$ cat src/rtl/multdiv_pkg.sv
// Shared definitions for the multiply/divide sequencer: FSM states,
// opcode/ALUop decode constants and the rstatus codes.
package multdiv_pkg;

   typedef enum logic [1:0] {
      MD_IDLE,
      MD_BUSY,
      MD_DONE
   } md_state_e;

   localparam logic [4:0] OPC_RTYPE = 5'b00000;
   localparam logic [4:0] ALU_MULT  = 5'b00110;
   localparam logic [4:0] ALU_DIV   = 5'b00111;

   localparam logic [2:0] RSTATUS_MUL = 3'd4;
   localparam logic [2:0] RSTATUS_DIV = 3'd5;

   function automatic logic [2:0] rstatus_code(input logic was_div);
      return was_div ? RSTATUS_DIV : RSTATUS_MUL;
   endfunction

endpackage

$ cat src/rtl/md_cycle_counter.sv
// BUSY-cycle counter with synchronous clear and enable.
// Ports: clk, reset, clr, en in; hit out (count == TIMEOUT-1).
module md_cycle_counter #(
   parameter int unsigned CNT_W   = 6,
   parameter int unsigned TIMEOUT = 40
) (
   input  logic clk,
   input  logic reset,
   input  logic clr,
   input  logic en,
   output logic hit
);

   localparam logic [CNT_W-1:0] LAST = CNT_W'(TIMEOUT - 1);

   logic [CNT_W-1:0] count_q;
   logic [CNT_W-1:0] count_d;

   always_comb begin
      count_d = count_q;
      if (clr) begin
         count_d = '0;
      end else if (en) begin
         count_d = count_q + 1'b1;
      end
   end

   always_ff @(posedge clk) begin
      if (reset) begin
         count_q <= '0;
      end else begin
         count_q <= count_d;
      end
   end

   assign hit = (count_q == LAST);

endmodule

$ cat src/rtl/multdiv_sched.sv
// X-stage sequencer for the shared multi-cycle mul/div unit: issues start
// pulses, stalls the pipe, and holds the result/exception for X/M.
// Ports: cpu_clock, reset, instruction_X, flush, outside_stall, unit
// RDY/exception/result in; ctrl_mult/div, stall, md_* out.
import multdiv_pkg::*;

module multdiv_sched #(
   parameter int unsigned TIMEOUT = 40,
   parameter int unsigned CNT_W   = 6
) (
   input  logic        cpu_clock,
   input  logic        reset,
   input  logic [31:0] instruction_X,
   input  logic        flush,
   input  logic        outside_stall,
   input  logic        data_resultRDY,
   input  logic        data_exception,
   input  logic [31:0] data_result,
   output logic        ctrl_mult,
   output logic        ctrl_div,
   output logic        stall,
   output logic [31:0] md_result,
   output logic        md_valid,
   output logic        md_exception,
   output logic        md_was_div
);

   md_state_e   state_q, state_d;
   logic        op_div_q, op_div_d;
   logic [31:0] result_q, result_d;
   logic        exc_q, exc_d;
   logic        was_div_q, was_div_d;

   logic is_rtype, is_mul, is_div, is_md;
   logic cnt_clr, cnt_en, cnt_hit;
   logic unused_bits;

   assign is_rtype = (instruction_X[31:27] == OPC_RTYPE);
   assign is_mul   = is_rtype && (instruction_X[6:2] == ALU_MULT);
   assign is_div   = is_rtype && (instruction_X[6:2] == ALU_DIV);
   assign is_md    = is_mul || is_div;

   assign unused_bits = ^{instruction_X[26:7], instruction_X[1:0]};

   md_cycle_counter #(
      .CNT_W  (CNT_W),
      .TIMEOUT(TIMEOUT)
   ) u_cnt (
      .clk  (cpu_clock),
      .reset(reset),
      .clr  (cnt_clr),
      .en   (cnt_en),
      .hit  (cnt_hit)
   );

   always_comb begin
      state_d   = state_q;
      op_div_d  = op_div_q;
      result_d  = result_q;
      exc_d     = exc_q;
      was_div_d = was_div_q;
      ctrl_mult = 1'b0;
      ctrl_div  = 1'b0;
      stall     = 1'b0;
      md_valid  = 1'b0;
      cnt_clr   = 1'b0;
      cnt_en    = 1'b0;

      unique case (state_q)
         MD_IDLE: begin
            if (is_md && !flush) begin
               ctrl_mult = is_mul;
               ctrl_div  = is_div;
               stall     = 1'b1;
               cnt_clr   = 1'b1;
               op_div_d  = is_div;
               state_d   = MD_BUSY;
            end
         end
         MD_BUSY: begin
            stall  = 1'b1;
            cnt_en = 1'b1;
            if (flush) begin
               state_d = MD_IDLE;
            end else if (data_resultRDY) begin
               // RDY takes priority over a coincident timeout
               result_d  = data_result;
               exc_d     = data_exception;
               was_div_d = op_div_q;
               state_d   = MD_DONE;
            end else if (cnt_hit) begin
               result_d  = 32'h0;
               exc_d     = 1'b1;
               was_div_d = op_div_q;
               state_d   = MD_DONE;
            end
         end
         MD_DONE: begin
            // a squashed X must not write its result into X/M
            md_valid = !flush;
            if (flush || !outside_stall) begin
               state_d = MD_IDLE;
            end
         end
         default: begin
            state_d = MD_IDLE;
         end
      endcase

      if (reset) begin
         ctrl_mult = 1'b0;
         ctrl_div  = 1'b0;
         stall     = 1'b0;
         md_valid  = 1'b0;
      end
   end

   always_ff @(posedge cpu_clock) begin
      if (reset) begin
         state_q   <= MD_IDLE;
         op_div_q  <= 1'b0;
         result_q  <= 32'h0;
         exc_q     <= 1'b0;
         was_div_q <= 1'b0;
      end else begin
         state_q   <= state_d;
         op_div_q  <= op_div_d;
         result_q  <= result_d;
         exc_q     <= exc_d;
         was_div_q <= was_div_d;
      end
   end

   assign md_result    = result_q;
   assign md_exception = exc_q;
   assign md_was_div   = was_div_q;

endmodule
$ cat config.mk
export PLATFORM = ihp-sg13g2
export DESIGN_NAME = multdiv_sched
export DESIGN_NICKNAME = d
export VERILOG_FILES = /design/src/rtl/multdiv_pkg.sv /design/src/rtl/md_cycle_counter.sv /design/src/rtl/multdiv_sched.sv
export SDC_FILE = /design/constraint.sdc
export NUM_CORES = 1
export LEC_CHECK = 0
export BUFFER_PORTS_ARGS = -buffer_cell sg13g2_buf_4
export CORE_UTILIZATION = 50
export DETAILED_ROUTE_END_ITERATION = 10
export GPL_TIMING_DRIVEN = 1
export HOLD_SLACK_MARGIN = 0.06
export PLACE_DENSITY = 0.92
export SYNTH_ARGS = -nofsm -noshare
export SYNTH_HDL_FRONTEND = slang
export SYNTH_SLANG_ARGS = --single-unit
$ cat constraint.sdc
create_clock -name cpu_clock -period 1.1 [get_ports cpu_clock]
set_input_delay 0 -clock cpu_clock [delete_from_list [all_inputs] [get_ports cpu_clock]]
set_output_delay 0 -clock cpu_clock [all_outputs]
set_load 0.02 [all_outputs]
# Word-level counts from Yosys, hierarchy flattened
# Index checks and enable logic that the tools add are counted.
dict set report op_classes {
  div_mod_pow 0
  multipliers 0
  n_shift 0
  n_addsub 1
  bitwise_logic 1
  reduce_logical 14
  magnitude_cmp 0
  eq_ne 8
  muxes 25
}
# cell n
set ops {}
lappend ops {{two-way mux 32 bit} 2}
lappend ops {{two-way mux 1 bit} 16}
lappend ops {{equality test 5 x 3 -> 1 bit, second input constant} 2}
lappend ops {{two-way mux 2 bit} 5}
lappend ops {{adder 6 x 1 -> 6 bit, second input constant} 1}
lappend ops {{equality test 6 bit, second input constant} 1}
lappend ops {{one-hot mux 2 bit (3 select lines)} 1}
lappend ops {{AND reduction 3 bit} 2}
lappend ops {{zero test 5 bit} 1}
lappend ops {{!= test 2 bit, second input constant} 2}
lappend ops {{!= test 4 bit, second input constant} 1}
lappend ops {{logical AND 1 bit} 3}
lappend ops {{equality test 2 x 1 -> 1 bit, second input constant} 1}
lappend ops {{equality test 2 bit, second input constant} 1}
lappend ops {{zero test 1 bit} 2}
lappend ops {{zero test 2 bit} 1}
lappend ops {{logical OR 1 bit} 2}
lappend ops {{one-hot mux 1 bit (2 select lines)} 1}
lappend ops {{AND reduction 2 bit} 1}
lappend ops {{nonzero test 2 bit} 1}
lappend ops {{OR reduction 2 bit} 1}
lappend ops {{NOT 1 bit} 1}
dict set report word_totals {
  latchBits 0
  memories 0
  ram_bits 0
  reg_bits 43
  in_bits 70
  elab_cells 55
  output_inout_bits 38
  romBits 0
}

# Longest topological paths before layout
# Gate-level depths: netlist of run 1.
dict set report logic_depth {
  ltp_word 7
  mapped_depth 6
}

# Modules after synthesis
# Synthesis of run 1 repeated with hierarchy kept, for this count alone.
dict set report hier_totals {
  cells_unflattened 179
  hier_area_um2 3467.9
}
# mod instances area_each_um2 cells_each
set modules_own_cells {}
lappend modules_own_cells {multdiv_sched 1 2936.3 148}
lappend modules_own_cells {md_cycle_counter 1 531.6 31}

# Worst setup path after synthesis of run 1
# No wires, ideal clock.
dict set report synth_timing {
  path_kind {register -> register}
  from {register u_cnt.count_q[0]}
  to {register result_q[0] (netlist: md_result[0])}
  synth_period_minus_slack_ns 0.939
  n_path_buf 2
  setup_time_ns 0.123
  stages_incl_launch_ff 7
  required_time_ns 0.977
  setup_slack_ns 0.161
  arrival_ns 0.816
  path_cell_list {dfrbpq_1 nand3_1 nor4_2 or2_1 buf_8 buf_16 a21oi_2}
}
dict set report synth_between {
  elab_chain_len 3
}
# item line_no
set synth_lines {}
lappend synth_lines {{from (decl)} md_cycle_counter.sv:16} ;# logic [CNT_W-1:0] count_q;
lappend synth_lines {{from (signal assigned)} md_cycle_counter.sv:32} ;# count_q <= count_d;
lappend synth_lines {{equality test 6 bit} md_cycle_counter.sv:36} ;# assign hit = (count_q == LAST);
lappend synth_lines {{nonzero test 2 bit (no line)} n/a}
lappend synth_lines {{AND reduction 3 bit (no line)} n/a}
lappend synth_lines {{to (signal assigned)} multdiv_sched.sv:128} ;# result_q <= result_d;
lappend synth_lines {{to (decl)} multdiv_sched.sv:30} ;# logic [31:0] result_q, result_d;
# Every way passes these cells.
# A chain may end at the register's enable or synchronous reset.

# Worst setup path after layout of run 1
dict set report layout_timing {
  from {register state_q[1]}
  to {register result_q[0] (netlist: md_result[0])}
}
dict set report layout_between {
  elab_chain_len 2
}
# item line_no
set layout_lines {}
lappend layout_lines {{from (decl)} multdiv_sched.sv:28} ;# md_state_e state_q, state_d;
lappend layout_lines {{from (signal assigned)} multdiv_sched.sv:126} ;# state_q <= state_d;
lappend layout_lines {{equality test 2 x 1 -> 1 bit} multdiv_sched.sv:69} ;# unique case (state_q)
lappend layout_lines {{AND reduction 3 bit (no line)} n/a}
# Every way passes these cells.

==> qor.tcl, run 1 <==
set qor(outcome) {finished clean}
set qor(die_h_microns) 130
set qor(via_count) 2412
set qor(start_util_pct) 52.6
set qor(critPathLaunchType) {flop}
set qor(post-route-drc-count) 0
set qor(worst-path-buf-inv) 2
set qor(fp.dieArea_sq_um) 16800
set qor(place.detailed.instances) 432
set qor(final_antenna_net_count) 0
set qor(report.final.slew_viol_count) 0
set qor(post-route-period-util_pct) 94.3
set qor(insertedDiodeCount) 0
set qor(max_cap_violations) 0
set qor(port_bufs) 85
set qor(synth_cells) 290
set qor(power_per_cell_area_nw_per_um2) 461
set qor(min_delay_worst_type) {input port to flop}
set qor(fin_cells) 462
set qor(yosysWarnings) 1
set qor(gp_routability_congestion) 0.536
set qor(cp_slowest_cell) {sg13g2_dfrbpq_1}
set qor(clk_root_buffer_cell) {sg13g2_buf_4}
set qor(timing.final.setup_violations) 0
set qor(leading_cell_type_in_the_layout_fill_and_taps_excluded) {sg13g2_buf_4}
set qor(metal3RoutedLength_mm) 4.04
set qor(tritoncts.num_buffers) 9
set qor(number_of_sinks_handled_by_clock_tree_synthesis) 43
set qor(clock_skew_ns) 0.00501
set qor(firstDrtPassIters) 4
set qor(fraction_of_the_mapped_netlist_area_in_compound_gates_pct) 17.8
set qor(post_synth_xor_area_fraction_pct) 1.94
set qor(yosys.cell_types.count) 26
set qor(yosys_register_bits) 43
set qor(rows) 24
set qor(grt_first_pass_wirelength_mm) 15.8
set qor(fanout_violations) 0
set qor(holdPathStages) 5
set qor(worstSkewPairLatency_ns) 0.23
set qor(metal4_wirelength_microns) 237
set qor(yosysSeqAreaShare_pct) 46.9
set qor(cts_htree_levels) 3
set qor(synth.avg_cell_area_sq_um) 15.5
set qor(viasPerCell) 5.22
set qor(mostFrequentLayoutCells) {sg13g2_buf_4 (98), sg13g2_inv_1 (45), sg13g2_nor2_1 (44)}
set qor(synth_comb_area_leader) {simple AND/OR/NAND/NOR gates}
set qor(drt-wirelength-per-cell_microns) 22.4
set qor(timing.critical_path.max_delay_family) {simple AND/OR/NAND/NOR gates}
set qor(max-vdd-ir-drop_v) 0.00477
set qor(regToRegStartpoint) {state_q[1]}
set qor(syn_to_final_growth_pct) 44.6
set qor(drt_total_wl_mm) 10.3
set qor(core_area_sq_um) 8530
set qor(dpl.hpwl_mm) 7.81
set qor(holdPathEnd) {md_result[18]}
set qor(well_tap_count) 0
set qor(synth_simple_gate_area_share_pct) 21.1
set qor(predominant_post_synthesis_flop_cell) {sg13g2_dfrbpq_1}
set qor(cpPeakStageDelay_ns) 0.19
set qor(worst-path-max-fanout) 8
set qor(syn_area_sq_um) 4490
set qor(reg2regPathDepth) 6
set qor(synthMuxAreaShare_pct) 0.808
set qor(power.static_leakage_nw) 179
set qor(grt_antenna_before_repair) 0
set qor(timing_hold_violations_final) 0
set qor(worst_pin_slew_ns) 0.328
set qor(ioPinCount) 108
set qor(cp_cell_sequence) {nand2b_2, buf_4, buf_1, nor3_1, o21ai_1, a21oi_2}
set qor(arrival_ns) 1.14
set qor(global_route.overflow_total) 0
set qor(fmax_mhz) 964
set qor(first_global_vias) 2411
set qor(worst_hold_startpoint) {data_result[18]}
set qor(layout.nets) 529
set qor(worstSetupEndpointType) {flop}
set qor(layout_min_cycle_time_ns) 1.04
set qor(ctsLongestPathBuffers) 2
set qor(grt_max_degree) 9
set qor(worst_ep_required_time_ns) 1.20
set qor(r2r_setup_slack_ns) 0.06
set qor(clk_transition_reported_paths_ns) 0.04
set qor(track_usage_pct) 8.26
set qor(setup-tns-final_ns) 0
set qor(drt-metal2-wl_mm) 6.05
set qor(r2r_end) {md_result[0]}
set qor(tightest_slew_margin_relative_to_the_limit_pct) 86.9
set qor(dieWidth_microns) 130
set qor(critPathKind) {flop to flop}
set qor(layout-drive-gt1-share_pct) 33.1
set qor(drt_first_iter_violations) 210
set qor(tritoncts) {built}
==> per-layer routing <==
metal | part of all wire, % | track usage (%) | vias up
Metal1 | - | - | 1286
Metal2 | 59 | 22.8 | 1075
Metal3 | 39 | 11.5 | 51
Metal4 | 2.3 | 0.193 | 0
Metal5 | 0 | 0 | -
==> final cells by class <==
class	count	area, sq um
repair buffers	136	1780
flip-flops and latches	43	2110
clock inverters	5	27.2
clock buffers	9	131
tie cells	43	312
fillers	372	2040
multi-input cells	186	1920
inverters	40	218
==> worst max-delay path by stage <==
| stage | startpoint | endpoint | slack (ns) | cells after the start |
|---|---|---|---|---|
| floorplan | u_cnt.count_q[0] | md_result[0] | 0.16 | 6 |
| global placement | u_cnt.count_q[1] | md_result[9] | 0.06 | 5 |
| detailed placement | u_cnt.count_q[1] | md_result[7] | 0.03 | 5 |
| CTS | u_cnt.count_q[1] | md_result[7] | 0.006 | 5 |
| global route | state_q[1] | md_result[2] | -0.02 | 6 |
| finish | state_q[1] | md_result[0] | 0.06 | 6 |
==> state kept, by name, indices dropped and copies added (netlist names) <==
register       flops
md_was_div         1
u_cnt.count_q      6
state_q            2
op_div_q           1
md_result         32
md_exception       1
==> tightest hold or removal path: cells and delay by family <==
kind	cells	cell delay [ns]
buffers and inverters	2	0.09
and+or+nand+nor	1	0.05
AOI/OAI and AO/OA	2	0.13
==> kinds of logic (layout without fill, tap and decap cells) <==
| family | after synthesis | count (layout) |
|---|---|---|
| compound gates | 70 | 70 |
| xor+xnor | 6 | 6 |
| buf+inv | 60 | 190 |
| flops | 43 | 43 |
| mux | 2 | 2 |
| other cells | 1 | 43 |
| simple gates | 108 | 108 |
==> synthesized netlist by cell type, types with 2 or more instances <==
master,instances,area share (%)
sg13g2_nor2b_1,2,0.40
sg13g2_dfrbpq_1,43,47
sg13g2_and3_1,2,0.57
sg13g2_a21oi_2,30,9.7
sg13g2_a21oi_1,5,1.0
sg13g2_o21ai_1,35,7.1
sg13g2_nand4_1,3,0.73
sg13g2_nor4_2,2,0.97
sg13g2_or2_1,2,0.40
sg13g2_nor2_1,44,7.1
sg13g2_xnor2_1,3,0.97
sg13g2_buf_16,3,3.0
sg13g2_xor2_1,3,0.97
sg13g2_or4_1,2,0.65
sg13g2_buf_2,9,1.8
sg13g2_inv_1,40,4.8
sg13g2_mux2_1,2,0.81
sg13g2_buf_1,7,1.1
sg13g2_nand2b_1,3,0.61
sg13g2_nor3_1,35,7.1
sg13g2_nand2_1,5,0.81
sg13g2_nand3_1,6,1.2
==> report_power, final <==
| group | total, mW | switching [mW] | internal [mW] |
|---|---|---|---|
| combinational | 0.235 | 0.106 | 0.129 |
| sequential | 2.11 | 0.0000942 | 2.11 |
| clock | 0.652 | 0.338 | 0.314 |
| total | 3.00 | 0.444 | 2.55 |
==> per-stage QoR <==
step                      power [mW]  area [sq um]  worst slack, ns  util [%]  hold WS, ns
after floorplan                 2.23          4800            0.161         -       0.0589
after global placement          2.32          6030           0.0600      70.6        0.168
after detailed placement        2.32          6030           0.0283      70.6        0.184
after CTS                       3.00          6420          0.00584      75.3       0.0609
after global routing            3.09          6500          -0.0172      76.1       0.0666
final                           3.00          6500           0.0630      76.1       0.0715
==> timing repair <==
action / 4_1_cts / 5_1_grt
gates cloned: 0 / 0
resized for setup: 0 / 15
hold endpoints to repair: 12 / 0
setup endpoints to repair: 3 / 35
setup buffers: 1 / 1
hold buffers: 14 / 0
pin swaps: 1 / 0
Note: power is estimated with default switching activity, not from simulation.
==> run 2, diff against run 1 <==
Settings changed: CORE_UTILIZATION 50 to 46, SYNTH_HIERARCHICAL set to 1.
==> run 2 against run 1 <==
Effect of this change: critical path depth is 2 higher; sequential power hardly changed; worst hold slack better by 0.0045 ns; setup slack worse by 0.11 ns; cell count is 17% lower; die area is 12% lower; the flow now finishes with violations (setup timing); flip-flop and latch count stayed put; largest cell class is now buffers; maximum frequency is 9.6% lower.
==> qor.tcl, run 2 <==
set qor(gp_routability_congestion) 0.580
set qor(track_usage_pct) 9.02
set qor(yosys_register_bits) 43
set qor(worst_ep_required_time_ns) 1.21
set qor(die_h_microns) 122
set qor(predominant_post_synthesis_flop_cell) {sg13g2_dfrbpq_1}
set qor(synth_cells) 179
set qor(clk_transition_reported_paths_ns) 0.05
set qor(power.static_leakage_nw) 133
set qor(n_fill_cell) 262
set qor(finalPower_mw) 3.01
set qor(via_count) 1937
set qor(outcome) {finished, violations left}
set qor(first_global_vias) 2024
set qor(post-synth-top-area-fraction_pct) 60.7
set qor(worst-path-max-fanout) 8
set qor(cell_with_the_most_instances_after_synthesis) {sg13g2_dfrbpq_1}
set qor(tritoncts.num_buffers) 9
set qor(layout-drive-gt1-share_pct) 31.9
set qor(r2r_end) {md_result[24]}
set qor(violated_checks) {setup timing}
set qor(layout.nets) 450
set qor(max-vdd-ir-drop_v) 0.00284
set qor(metal3RoutedLength_mm) 3.50
set qor(layout.cell_area.non_filler_sq_um) 5970
set qor(timing.final.setup_violations) 12
set qor(worstSkewPairLatency_ns) 0.23
set qor(syn_area_sq_um) 3470
set qor(syn_to_final_growth_pct) 72.0
set qor(clock_skew_ns) 0.00526
set qor(cpPeakStageDelay_ns) 0.19
set qor(grt_setup_unrepaired) {yes}
set qor(post-route-drc-count) 0
set qor(drt_first_iter_violations) 113
set qor(drt_total_wl_mm) 9.40
set qor(max_cap_violations) 0
set qor(worst-path-buf-inv) 2
set qor(report.final.slew_viol_count) 0
set qor(yosysWarnings) 4
set qor(cp_cell_sequence) {nand2_2, nor4_2, nor2_2, or3_1, buf_8, buf_8, a22oi_1, nor2_2}
set qor(worst_pin_slew_ns) 0.221
set qor(core_area_sq_um) 7190
set qor(timing.critical_path.max_delay_family) {simple AND/OR/NAND/NOR gates}
set qor(clk_root_buffer_cell) {sg13g2_buf_4}
set qor(critPathLaunchType) {flop}
set qor(tightest_slew_margin_relative_to_the_limit_pct) 91.2
set qor(layout_min_cycle_time_ns) 1.15
set qor(regToRegStartpoint) {u_cnt/count_q[2]}
set qor(holdPathEnd) {md_was_div}
set qor(reg2regPathDepth) 8
set qor(post-route-period-util_pct) 104
set qor(cp_slowest_cell) {sg13g2_dfrbpq_2}
set qor(drt-wirelength-per-cell_microns) 24.5
set qor(dpl.hpwl_mm) 6.55
set qor(grt_max_degree) 9
set qor(rows) 22
set qor(fp.dieArea_sq_um) 14800
set qor(metal4_wirelength_microns) 219
set qor(viasPerCell) 5.06
set qor(leading_cell_type_in_the_layout_fill_and_taps_excluded) {sg13g2_buf_4}
set qor(fin_worst_hold_slack_ns) 0.0759
set qor(min_delay_worst_type) {input port to flop}
set qor(start_util_pct) 48.3
set qor(critPathKind) {flop to flop}
set qor(netlist.top_cell.by_area) {sg13g2_dfrbpq_1}
set qor(port_bufs) 85
set qor(ctsLongestPathBuffers) 2
set qor(r2r_setup_slack_ns) -0.05
set qor(synth.avg_cell_area_sq_um) 19.4
set qor(tritoncts) {built}
set qor(largest_reg_flops) 32
set qor(yosysSeqAreaShare_pct) 60.7
set qor(power_per_cell_area_nw_per_um2) 504
set qor(drt-metal2-wl_mm) 5.68
set qor(global_route.overflow_total) 0
set qor(ioPinCount) 108
set qor(timing_hold_violations_final) 0
set qor(fmax_mhz) 872
set qor(arrival_ns) 1.26
set qor(synth_top_cells_by_count) {sg13g2_dfrbpq_1 (43), sg13g2_nor2_1 (39), sg13g2_a22oi_1 (33)}
set qor(yosys.cell_types.count) 26
set qor(holdPathStages) 3
set qor(well_tap_count) 0
set qor(firstDrtPassIters) 4
set qor(dpl_cell_area_sq_um) 5010
set qor(dieWidth_microns) 122
set qor(worstSetupEndpointType) {flop}
set qor(final_antenna_net_count) 0
set qor(grt_first_pass_wirelength_mm) 14.1
set qor(fanout_violations) 0
set qor(mostFrequentLayoutCells) {sg13g2_buf_4 (97), sg13g2_tiehi (43), sg13g2_dfrbpq_1 (39)}
set qor(worst_hold_startpoint) {reset}
set qor(final.setup.worst_slack_ns) -0.0471
set qor(biggest_area_contributors_in_the_synthesized_netlist) {sg13g2_dfrbpq_1 (61%), sg13g2_a22oi_1 (10%), sg13g2_nor2_1 (8.2%)}
set qor(grt_antenna_before_repair) 0
set qor(insertedDiodeCount) 0
set qor(number_of_sinks_handled_by_clock_tree_synthesis) 43
set qor(worstSetupStartpoint) {u_cnt/count_q[2]}
set qor(place_worst_setup_slack_ns) -0.0813
set qor(cts_htree_levels) 3
run 2: power breakdown:
part           switching, mW  total [mW]  internal (mW)
clock                  0.353       0.667          0.314
combinational         0.0752       0.232          0.156
sequential          0.000104        2.11           2.11
run 2: worst register-to-register path: cells and delay by family (launching register included):
family,cells,stage delay [ns]
DFF,1,0.19
and+or+nand+nor,5,0.52
AOI/OAI and AO/OA,1,0.13
buffers and inverters,2,0.18
run 2: timing repair:
| item | 4_1_cts | 5_1_grt |
|---|---|---|
| setup buffers | 6 | 6 |
| setup endpoints to repair | 35 | 44 |
| hold buffers | 38 | 0 |
| gates cloned | 0 | 0 |
| resized for setup | 7 | 14 |
| pin swaps | 3 | 23 |
| hold endpoints to repair | 36 | 0 |
run 2: final cells by class:
type	instances	area (sq um)	area share, %
inverter	10	56.2	0.943
clock buffer	9	131	2.19
timing repair buffer	162	2200	36.9
sequential	43	2110	35.4
multi-input combinational	111	1120	18.8
clock inverter	5	27.2	0.456
tie	43	312	5.23
run 2: logic make-up (layout without fill, tap and decap cells):
group / Yosys count / count (layout) / synth area share (%)
xor+xnor: 4 / 4 / 1.67
flops: 43 / 43 / 60.7
compound gates: 41 / 41 / 12.7
other cells: 2 / 43 / 0.419
simple gates: 64 / 64 / 15.7
buf+inv: 23 / 186 / 7.64
mux: 2 / 2 / 1.05
run 2: how the worst max path moves through the flow:
stage	cells past startpoint	to	slack, ns
2_1_floorplan	7	md_exception	0.09
3_3_place_gp	8	md_result[0]	-0.04
3_5_place_dp	6	md_result[13]	-0.08
4_1_cts	8	md_result[24]	-0.0007
5_1_grt	8	md_result[24]	-0.12
6_report	8	md_result[24]	-0.05
run 2: through the flow:
step	TNS [ns]	utilization, %	cells
2_1_floorplan	0	-	220
3_3_place_gp	-0.713	69.5	317
3_5_place_dp	-1.27	69.7	319
4_1_cts	-0.000724	81.5	377
5_1_grt	-2.18	83.1	383
6_report	-0.172	83.1	383
run 2: routing by layer:
metal	global-route usage, %	vias to the layer above	part of all wire (%)
Metal1	-	1027	-
Metal2	26.1	867	60
Metal3	11.6	43	37
Metal4	0.193	0	2.3
Metal5	0	-	0
==> run 3, diff against run 2 <==
Settings changed: CORE_MARGIN set to 20, SETUP_SLACK_MARGIN set to 0.3.
==> run 3 against run 2 <==
Effect of this change: the run still ends with setup timing unresolved; worst hold slack better by 0.038 ns; critical endpoint is now md_result[0]; critical path depth is 1 higher; flip-flop and latch count stayed put; highest routed layer unchanged.
==> qor.tcl, run 3 (synthesis results as in run 2) <==
set qor(final.setup.worst_slack_ns) -0.0829
set qor(dpl_cell_area_sq_um) 5030
set qor(power_per_cell_area_nw_per_um2) 495
set qor(setup-tns-final_ns) -1.11
set qor(rows) 22
set qor(worstSkewPairLatency_ns) 0.23
set qor(max-vdd-ir-drop_v) 0.00337
set qor(timing_hold_violations_final) 0
set qor(outcome) {finished, violations left}
set qor(leading_cell_type_in_the_layout_fill_and_taps_excluded) {sg13g2_buf_4}
set qor(drt_total_wl_mm) 13.1
set qor(layout.cell_area.non_filler_sq_um) 6290
set qor(worst_ep_required_time_ns) 1.21
set qor(fanout_violations) 0
set qor(firstDrtPassIters) 4
set qor(worst-path-max-fanout) 7
set qor(number_of_sinks_handled_by_clock_tree_synthesis) 43
set qor(grt_max_degree) 9
set qor(largest_reg_flops) 32
set qor(dpl.hpwl_mm) 6.72
set qor(track_usage_pct) 9.32
set qor(max_cap_violations) 0
set qor(dieWidth_microns) 127
set qor(well_tap_count) 0
set qor(grt_setup_unrepaired) {yes}
set qor(metal3RoutedLength_mm) 4.98
set qor(gp_routability_congestion) 0.581
set qor(start_util_pct) 48.3
set qor(viasPerCell) 5.95
set qor(drt-wirelength-per-cell_microns) 32.6
set qor(mostFrequentLayoutCells) {sg13g2_buf_4 (94), sg13g2_tiehi (43), sg13g2_dlygate4sd3_1 (38)}
set qor(drt-metal2-wl_mm) 6.73
set qor(via_count) 2396
set qor(ioPinCount) 108
set qor(timing.final.setup_violations) 28
set qor(min_delay_worst_type) {input port to flop}
set qor(port_bufs) 85
set qor(grt_antenna_before_repair) 0
set qor(metal4_wirelength_mm) 1.42
set qor(power.static_leakage_nw) 125
set qor(post-route-period-util_pct) 108
set qor(report.final.slew_viol_count) 0
set qor(global_route.overflow_total) 0
set qor(critPathKind) {flop to flop}
set qor(worst_pin_slew_ns) 0.195
set qor(tightest_slew_margin_relative_to_the_limit_pct) 92.2
set qor(layout.nets) 468
set qor(tritoncts.num_buffers) 9
set qor(critPathLaunchType) {flop}
set qor(layout_min_cycle_time_ns) 1.18
set qor(ctsLongestPathBuffers) 2
set qor(grt_first_pass_wirelength_mm) 16.1
set qor(post-route-drc-count) 0
set qor(layout-drive-gt1-share_pct) 36.7
set qor(arrival_ns) 1.29
set qor(clock_skew_ns) 0.00743
set qor(first_global_vias) 2140
set qor(syn_to_final_growth_pct) 81.3
set qor(clk_root_buffer_cell) {sg13g2_buf_4}
set qor(fmax_mhz) 845
set qor(fp.dieArea_sq_um) 16100
set qor(finalPower_mw) 3.11
set qor(tritoncts) {built}
set qor(violated_checks) {setup timing}
set qor(cts_htree_levels) 3
set qor(final_antenna_net_count) 0
set qor(clk_transition_reported_paths_ns) 0.05
set qor(core_area_sq_um) 7190
set qor(insertedDiodeCount) 0
set qor(worstSetupEndpointType) {flop}
set qor(die_h_microns) 127
set qor(drt_first_iter_violations) 305
-- run 3: changes by cell type in the layout (fill, tap and decap cells not counted), sizes merged --
cell	before	now
buf	133	153
-- run 3: power by group --
group          internal (mW)  switching [mW]
logic                  0.165          0.0946
clock network          0.336           0.413
registers               2.11        0.000121
total                   2.61           0.507
-- run 3: final timing paths --
kind                                        from            end  slack, ns  cells past startpoint
worst max-delay path            u_cnt/count_q[5]   md_result[0]      -0.08                      9
worst min register to register      md_exception   md_exception       0.32                      2
worst min-delay path                       reset  md_result[24]       0.11                      3
worst max register to register  u_cnt/count_q[5]   md_result[0]      -0.08                      9
-- run 3: layout make-up --
type,count,area (sq um)
multi-input combinational,111,1180
clock inverter,5,27.2
tie,43,312
sequential,43,2120
fill,214,894
timing repair buffer,180,2450
inverter,10,61.7
clock buffer,11,145
-- run 3: repair_timing --
item / in CTS / in global routing
endpoints found under the setup margin: 47 / 47
hold buffers: 37 / 1
cloned: 0 / 0
setup buffers: 25 / 7
pin swaps: 24 / 23
endpoints found under the hold margin: 36 / 6
resized for setup: 22 / 26
-- run 3: critical path, stage by stage (launching register included) --
cell and delay, ns:
sg13g2_dfrbpq_2 0.21, sg13g2_nand2_2 0.05, sg13g2_nor4_2 0.14, sg13g2_nor2_2 0.06
sg13g2_or3_1 0.17, sg13g2_buf_2 0.10, sg13g2_buf_8 0.08, sg13g2_buf_8 0.08
sg13g2_a22oi_1 0.11, sg13g2_nor2_1 0.07
-- run 3: metal layers --
layer / vias to the layer above / share of wire (%) / global-route usage, %
Metal5: - / 0 / 0
Metal4: 0 / 11 / 0.178
Metal3: 191 / 38 / 12.4
Metal2: 1144 / 51 / 26.6
Metal1: 1061 / - / -
-- run 3: stage by stage --
stage | hold slack (ns) | std cells | worst slack [ns] | utilization [%]
after floorplan | 0.0589 | 220 | 0.126 | -
after global placement | 0.179 | 317 | 0.0268 | 70.0
after detailed placement | 0.183 | 317 | -0.0197 | 70.0
after CTS | 0.0601 | 395 | 0.0177 | 85.1
after global routing | 0.108 | 403 | -0.154 | 87.6
final | 0.114 | 403 | -0.0829 | 87.6
